<file path="config.mk">
export PLATFORM = asap7
export DESIGN_NAME = midi_note_ctrl
export DESIGN_NICKNAME = d
export VERILOG_FILES = /design/src/rtl/midi_note_ctrl.sv
export SDC_FILE = /design/constraint.sdc
export NUM_CORES = 1
export LEC_CHECK = 0
export ABC_AREA = 0
export BUFFER_PORTS_ARGS = -buffer_cell BUFx2_ASAP7_75t_R
export CAP_MARGIN = 20
export CORE_MARGIN = 1
export CORE_UTILIZATION = 27
export CORNER = WC
export DETAILED_ROUTE_END_ITERATION = 12
export GPL_TIMING_DRIVEN = 1
export PLACE_DENSITY_LB_ADDON = 0.12
export SYNTH_ARGS = -nofsm -noshare
export SYNTH_HDL_FRONTEND = slang
export SYNTH_SLANG_ARGS = --single-unit
export TNS_END_PERCENT = 50
</file>
<file path="constraint.sdc">
# times in ps, capacitances in fF
create_clock -name clk -period 1120 [get_ports clk]
set_clock_uncertainty 10 [all_clocks]
set_input_delay 224 -clock clk [delete_from_list [all_inputs] [get_ports clk]]
set_output_delay 224 -clock clk [all_outputs]
set_load 2 [all_outputs]
</file>
<file path="src/rtl/midi_note_ctrl.sv">
// midi_note_ctrl: parses a MIDI byte stream into a monophonic note, a gate and an oscillator phase increment
module midi_note_ctrl #(
  parameter int          ACC_WIDTH = 24,
  parameter int unsigned CHANNEL   = 0
) (
  input  logic                 clk,
  input  logic                 reset_n,
  input  logic [7:0]           rx_data,
  input  logic                 rx_valid,
  output logic [ACC_WIDTH-1:0] phase_inc,
  output logic                 gate,
  output logic [6:0]           note,
  output logic [6:0]           velocity,
  output logic                 note_strobe
);
  localparam logic [1:0] IDLE    = 2'd0;
  localparam logic [1:0] WAIT_D1 = 2'd1;
  localparam logic [1:0] WAIT_D2 = 2'd2;
  logic [1:0]  state;
  logic [3:0]  rs_type;
  logic        rs_two;
  logic        rs_match;
  logic [6:0]  d1;
  logic        is_sys;
  logic        is_cv;
  logic        is_data;
  logic        done;
  logic [6:0]  m1;
  logic [6:0]  m2;
  logic [6:0]  oct;
  logic [6:0]  semi;
  logic [12:0] base;
  logic [12:0] inc;
  logic        note_on;
  logic        note_off;
  logic        all_off;
  // 0xF8-0xFF match none of these classes, so real-time bytes fall through untouched
  assign is_data  = rx_valid & ~rx_data[7];
  assign is_sys   = rx_valid & (rx_data[7:3] == 5'h1E);
  assign is_cv    = rx_valid & rx_data[7] & (rx_data[7:4] != 4'hF);
  assign done     = is_data & ((state == WAIT_D1 & ~rs_two) | state == WAIT_D2);
  assign m1       = state == WAIT_D2 ? d1 : rx_data[6:0];
  assign m2       = rx_data[6:0];
  assign note_on  = done & rs_match & rs_type == 4'h9 & m2 != 7'd0;
  assign note_off = done & rs_match & (rs_type == 4'h8 | (rs_type == 4'h9 & m2 == 7'd0)) & m1 == note;
  assign all_off  = done & rs_match & rs_type == 4'hB & m1 == 7'd123;
  assign oct      = m1 / 7'd12;
  assign semi     = m1 % 7'd12;
  // top-octave increments, halved once per octave below note 120
  always_comb begin
    base = 13'd0;
    case (semi)
      7'd0:    base = 13'd2809;
      7'd1:    base = 13'd2976;
      7'd2:    base = 13'd3153;
      7'd3:    base = 13'd3341;
      7'd4:    base = 13'd3539;
      7'd5:    base = 13'd3750;
      7'd6:    base = 13'd3973;
      7'd7:    base = 13'd4209;
      7'd8:    base = 13'd4459;
      7'd9:    base = 13'd4724;
      7'd10:   base = 13'd5005;
      7'd11:   base = 13'd5303;
      default: base = 13'd0;
    endcase
  end
  assign inc = base >> (7'd10 - oct);
  always_ff @(posedge clk or negedge reset_n) begin
    if (!reset_n) begin
      state       <= IDLE;
      rs_type     <= 4'd0;
      rs_two      <= 1'b0;
      rs_match    <= 1'b0;
      d1          <= 7'd0;
      phase_inc   <= '0;
      gate        <= 1'b0;
      note        <= 7'd0;
      velocity    <= 7'd0;
      note_strobe <= 1'b0;
    end else begin
      note_strobe <= note_on;
      if (is_sys) begin
        state    <= IDLE;
        rs_type  <= 4'd0;
        rs_two   <= 1'b0;
        rs_match <= 1'b0;
      end else if (is_cv) begin
        state    <= WAIT_D1;
        rs_type  <= rx_data[7:4];
        rs_two   <= rx_data[7:5] != 3'b110;
        rs_match <= (rx_data[7:4] == 4'h8 | rx_data[7:4] == 4'h9 | rx_data[7:4] == 4'hB) & rx_data[3:0] == 4'(CHANNEL);
      end else if (is_data & state != IDLE) begin
        d1    <= rx_data[6:0];
        state <= (state == WAIT_D1 & rs_two) ? WAIT_D2 : WAIT_D1;
      end
      if (note_on) begin
        note      <= m1;
        velocity  <= m2;
        gate      <= 1'b1;
        phase_inc <= ACC_WIDTH'(inc);
      end else if (note_off | all_off) begin
        gate <= 1'b0;
      end
    end
  end
endmodule

</file>
* Yosys cells after proc, flatten, opt, wreduce, memory -nomap -nowiden
Memories as Yosys holds them, arrays and structs flattened.
Cells that the tools add are included.
W data, S select, Z words.
** Storage, ports and cells
- Register bits :: 44
- Bits in read-only memories :: 208
- Input port bits :: 11
- Output and inout port bits :: 40
- Logic and storage cells :: 77
- Memories :: 1
** Operators by class
- Add/sub/neg operators :: 1
- Divide/modulo/power cells :: 2
- Equal/unequal tests :: 13
- Shift-type cells :: 1
- Multiplexer cells :: 14
- Bitwise logic cells :: 26
- Reductions and logical operators :: 9
** Memory list
- (name not given) :: depth 16, bits a word 13, rd ports 1, clocked after Yosys merged registers in 0, write ports 0, line 52 : case (semi)
** Operators by type and width (count)
- $eq A4 B4 Y1 const B :: 6
- $and A1 B1 Y1 :: 17
- $mux W13 :: 1
- $shr A13 B7 Y13 :: 1
- $mux W2 :: 4
- $mux W4 :: 2
- $div A7 B4 Y7 const B :: 1
- $eq A7 B7 Y1 :: 1
- $eq A7 B7 Y1 const B :: 1
- $logic_not A7 Y1 :: 1
- $mod A7 B4 Y7 const B :: 1
- $mux W7 :: 1
- $reduce_bool A7 Y1 :: 1
- $sub A4 B7 Y7 const A :: 1
- $mux W1 :: 6
- $reduce_bool A2 Y1 :: 3
- $eq A5 B5 Y1 const B :: 1
- $or A1 B1 Y1 :: 5
- $logic_not A4 Y1 :: 1
- $ne A4 B4 Y1 const B :: 1
- $not A1 Y1 :: 4
- $logic_not A3 Y1 :: 1
- $ne A3 B3 Y1 const B :: 1
- $reduce_and A3 Y1 :: 1
- other kinds (3) :: 3

* Logic depth before layout (Yosys ltp)
- Depth after elaboration :: 10
- Mapped depth :: 15
- Mapped depth without buffers :: 11

* Least setup slack after synthesis
No wires, ideal clock.
- Path type :: input -> register
- Start :: in rx_data[3]
- End :: reg phase_inc[4]
- Setup time :: 37.1 ps
- Arrival time :: 784.0 ps
- Data required time :: 1072.9 ps
- Setup slack :: 288.9 ps
- Cell stages on the path :: 13
- Path buffers :: 2
- Path through :: BUFx3 > INVx1 > OA211x2 > OR4x1 > OA211x2 > OR3x2 > BUFx6f > NAND2x1 > OAI21x1 > OR4x1 > OR3x1 > OA211x2 > AOI21x1
** Between the ends
- Word-level cells in the longest chain between the ends :: 5
- Elaborated cells on any way between the ends :: 10
- Classes of those cells :: add/sub: 1; div: 2; shift: 1; mux: 2; bitwise: 1; reduce/logical: 2; memory: 1
** Ends and longest elaborated chain
- start: declaration :: line 8 : input logic [7:0] rx_data,
- $mux W7 :: line 42 : assign m1 = state == WAIT_D2 ? d1 : rx_data[6:0];
- $mod A7 B4 Y7 :: line 48 : assign semi = m1 % 7'd12;
- $mem_v2 Z16 W13 or $logic_not A3 Y1 (tied branches)
- $mux W13 :: line 52
- $shr A13 B7 Y13 :: line 68 : assign inc = base >> (7'd10 - oct);
- end signal: assignment :: line 101 : phase_inc <= ACC_WIDTH'(inc);
- end: declaration :: line 10 : output logic [ACC_WIDTH-1:0] phase_inc,
Parallel ways exist; a longest one is shown, timed or not.
A chain may end at the register's enable or synchronous reset.

* Final worst setup path
- Start :: reg state[1]
- End :: reg phase_inc[9]
** Between the ends
- Word-level cells in the longest chain between the ends :: 7
- Elaborated cells on any way between the ends :: 16
- Classes of those cells :: add/sub: 1; div: 2; eq/ne: 2; shift: 1; mux: 2; bitwise: 6; reduce/logical: 1; memory: 1
** Ends and longest elaborated chain
- start: declaration :: line 19 : logic [1:0] state;
- start signal: assignment :: line 95 : state <= (state == WAIT_D1 & rs_two) ? WAIT_D2 : WAIT_D1;
- parallel branches: the longest is 7 deep, another holds $mem_v2 Z16 W13
Parallel ways; which one is timed is not known.

==> flow_summary.yaml <==
run_status:
  status: "complete, no violations"
timing:
  finalHoldViolCount: 0
  slew_headroom_pct: 18.9
  fmax_mhz: 1070
  rsz0062_at_grt: "no"
  drv_slew: 0
  fin_crit_sh_pct: 83.5
  fin_crit_ps: 935
  setup_viol: 0
  setup_tns_ps: 0
  tightest_slew_ps: 260
logic_synthesis:
  yosysSeqAreaShare_pct: 26.3
  ys_types: 43
  synth-async-reset-ratio_pct: 100
  yosys-top-cells-area: "DFFASRHQNx1, AO21x1, NAND2x1, OA21x2, BUFx2"
  yosysTopAreaCell: "DFFASRHQNx1"
  yosysWarnings: 1
  ys_ff_latch: 44
  synthCells: 522
  synth-main-ff-cell: "DFFASRHQNx1"
  synth_area_um2: 63.4
  avgSynthCellArea_um2: 0.122
  synth_top_area_share_pct: 26.3
power_and_ir_drop:
  seq_power_share_pct: 23.9
  switching_share_pct: 44.8
  power_density_nw_per_um2: 2030
  leakage_nw: 687
  ir_worst_vdd_v: 0.000511
  pwr-share-clk_pct: 16.0
  pwr-share-comb_pct: 60.1
  power.switching_mw: 0.0631
  p_int_mw: 0.0769
drt:
  drt-m2-wl_um: 676
  m3_length_um: 864
  viasPerCell: 7.55
  wl_mm: 1.68
  vias: 5240
  drcViolationCount: 0
  antenna_left: 0
  dr.pass1.iters: 4
  drt_iter0_markers: 148
  routed.top_layer: "M5"
  avgRoutedWirePerCell_um: 2.42
  m4WireLength_um: 99
job:
  cap_viol_max_count: 0
floorplan:
  io_pins: 51
  dieArea_um2: 300
  core_um2: 231
  die-height_um: 17.3
  die_w_um: 17.3
  start_util_pct: 27.5
  num_rows: 56
placed_design:
  post-dp-hpwl_mm: 1.26
  globalplace.congestion: 0.591
  io_buffers: 39
critical_path:
  timing.rr.start: "state[1]"
  r2r_end: "phase_inc[9]"
  worstPathArrival_ps: 976
  rrSetupSlack_ps: 185
  required_ps: 1161
  crit_type: "reg2reg"
  cp-end-kind: "flip-flop"
  cp-start-kind: "flip-flop"
  reg2reg_depth: 12
  worstPathMaxFanout: 22
min_path:
  worstHoldStart: "rs_match"
  hold_depth: 1
  hp-class: "reg2reg"
  whs_endpoint: "rs_match"
clocking:
  cts_resized: 0
  cts_setup_buffers: 0
  cts_buffer_depth: 2
  cts_buffers: 5
  clock-sinks: 44
  insertion_delay_ps: 85
  cts_tree: "built"
  cts_hold_buffers: 0
  htreeDepth: 2
  cts-root-buf: "BUFx4"
  clkTransAtPathRegs_ps: 42
cells_and_area:
  layout-drive-gt1-share_pct: 29.4
  fin_nets: 592
  layout_commonest_cell: "AO21x1"
  final_cell_mix: "AO21x1, INVx1, BUFx2, DFFASRHQNx1, TIEHIx1"
  fin_util_pct: 29.9
  n_antenna_cell: 0
  syn_to_final_growth_pct: 9.05
grt:
  grt_max_degree: 26
  grt_pass1_wl_mm: 2.55
  grt_remaining_overflow: 0
  grt_pass1_vias: 4676
  grt_use_total_pct: 6.53
==> area by class of cell <==
type	instances	area, µm²
flip-flops and latches	44	16.7
clock inverters	2	0.175
tie cells	55	2.41
repair buffers	51	3.72
inverters	53	2.42
fillers	1127	162
multi-input cells	371	39.8
well taps	112	3.27
clock buffers	6	0.685
==> per-stage QoR <==
step | hold WS, ps | instance area [µm²] | std cells | power [mW] | setup slack [ps]
floorplan | 67.0 | 65.8 | 575 | 0.111 | 289
global placement | 72.3 | 68.3 | 686 | 0.119 | 166
detailed placement | 72.9 | 68.3 | 686 | 0.119 | 151
CTS | 72.3 | 69.2 | 694 | 0.141 | 191
global route | 73.3 | 69.2 | 694 | 0.147 | 159
finish | 71.2 | 69.2 | 694 | 0.141 | 185
==> power by group through the flow <==
| stage | logic (mW) | registers, mW | clock network (mW) |
|---|---|---|---|
| 2_1_floorplan | 0.0782 | 0.0332 | 0 |
| 3_3_place_gp | 0.0842 | 0.0344 | 0 |
| 3_5_place_dp | 0.0842 | 0.0344 | 0 |
| 4_1_cts | 0.0844 | 0.0336 | 0.0232 |
| 5_1_grt | 0.0886 | 0.0339 | 0.0242 |
| 6_report | 0.0846 | 0.0336 | 0.0225 |
==> logic make-up after synthesis <==
family                   share of synthesized area, %
AO/OA/AOI/OAI                                    33.6
XOR/XNOR                                         3.79
adder cells (fa/ha/maj)                         0.207
buffers and inverters                            10.8
flip-flops                                       26.3
other                                           0.138
AND/OR/NAND/NOR                                  25.2
==> per-layer routing <==
layer / up-vias / global-route usage [%]
M4: 43 / 1.19
M5: 0 / 1.02
M2: 2964 / 15.6
M1: 1933 / -
M7: - / 0
M3: 300 / 13.7
M6: 0 / 0
==> critical path, cell delays in order (launching register included) <==
cell and delay (ps):
DFFASRHQNx1 155, BUFx2 75, OR3x1 68, OA211x2 69, AO222x2 75, NOR3x1 119
BUFx2 92, NAND2x1 28, AO21x1 38, AO21x1 30, OA211x2 65, OR3x1 52
OAI21x1 14
==> synthesized netlist by cell type, types with 2 or more instances <==
master / number
AND3x1: 24
BUFx2: 37
OAI22x1: 4
AOI221x1: 2
OR3x1: 24
OR4x1: 15
AND4x1: 11
AOI22x1: 7
AO221x1: 8
OA211x2: 20
INVx1: 51
OA21x2: 27
AND2x2: 28
BUFx3: 8
OAI21x1: 12
DFFASRHQNx1: 44
BUFx6f: 7
OR5x1: 3
AO211x2: 5
NAND2x1: 33
XNOR2x2: 12
AOI21x1: 12
OA222x2: 2
OA22x2: 2
NOR3x1: 3
AOI211x1: 3
XOR2x2: 3
AND5x1: 2
AO22x1: 11
OR2x2: 6
NOR2x1: 22
AO21x1: 52
AO32x1: 12
==> how the worst max path moves through the flow <==
stage                           from           end  slack [ps]  cells after the start
final                       state[1]  phase_inc[9]         185                     12
after global placement    rx_data[6]  phase_inc[0]         166                     13
after CTS                   state[1]  phase_inc[9]         191                     12
after global routing        state[1]  phase_inc[0]         159                     11
after floorplan           rx_data[3]  phase_inc[4]         289                     13
after detailed placement  rx_data[6]  phase_inc[0]         151                     13
==> sequential cells by signal (all words and copies together), names as in the netlist <==
register / flops
d1: 7
gate: 1
note: 7
note_strobe: 1
phase_inc: 13
rs_match: 1
rs_two: 1
rs_type: 4
state: 2
velocity: 7
Note: power is estimated with default switching activity, not from simulation.
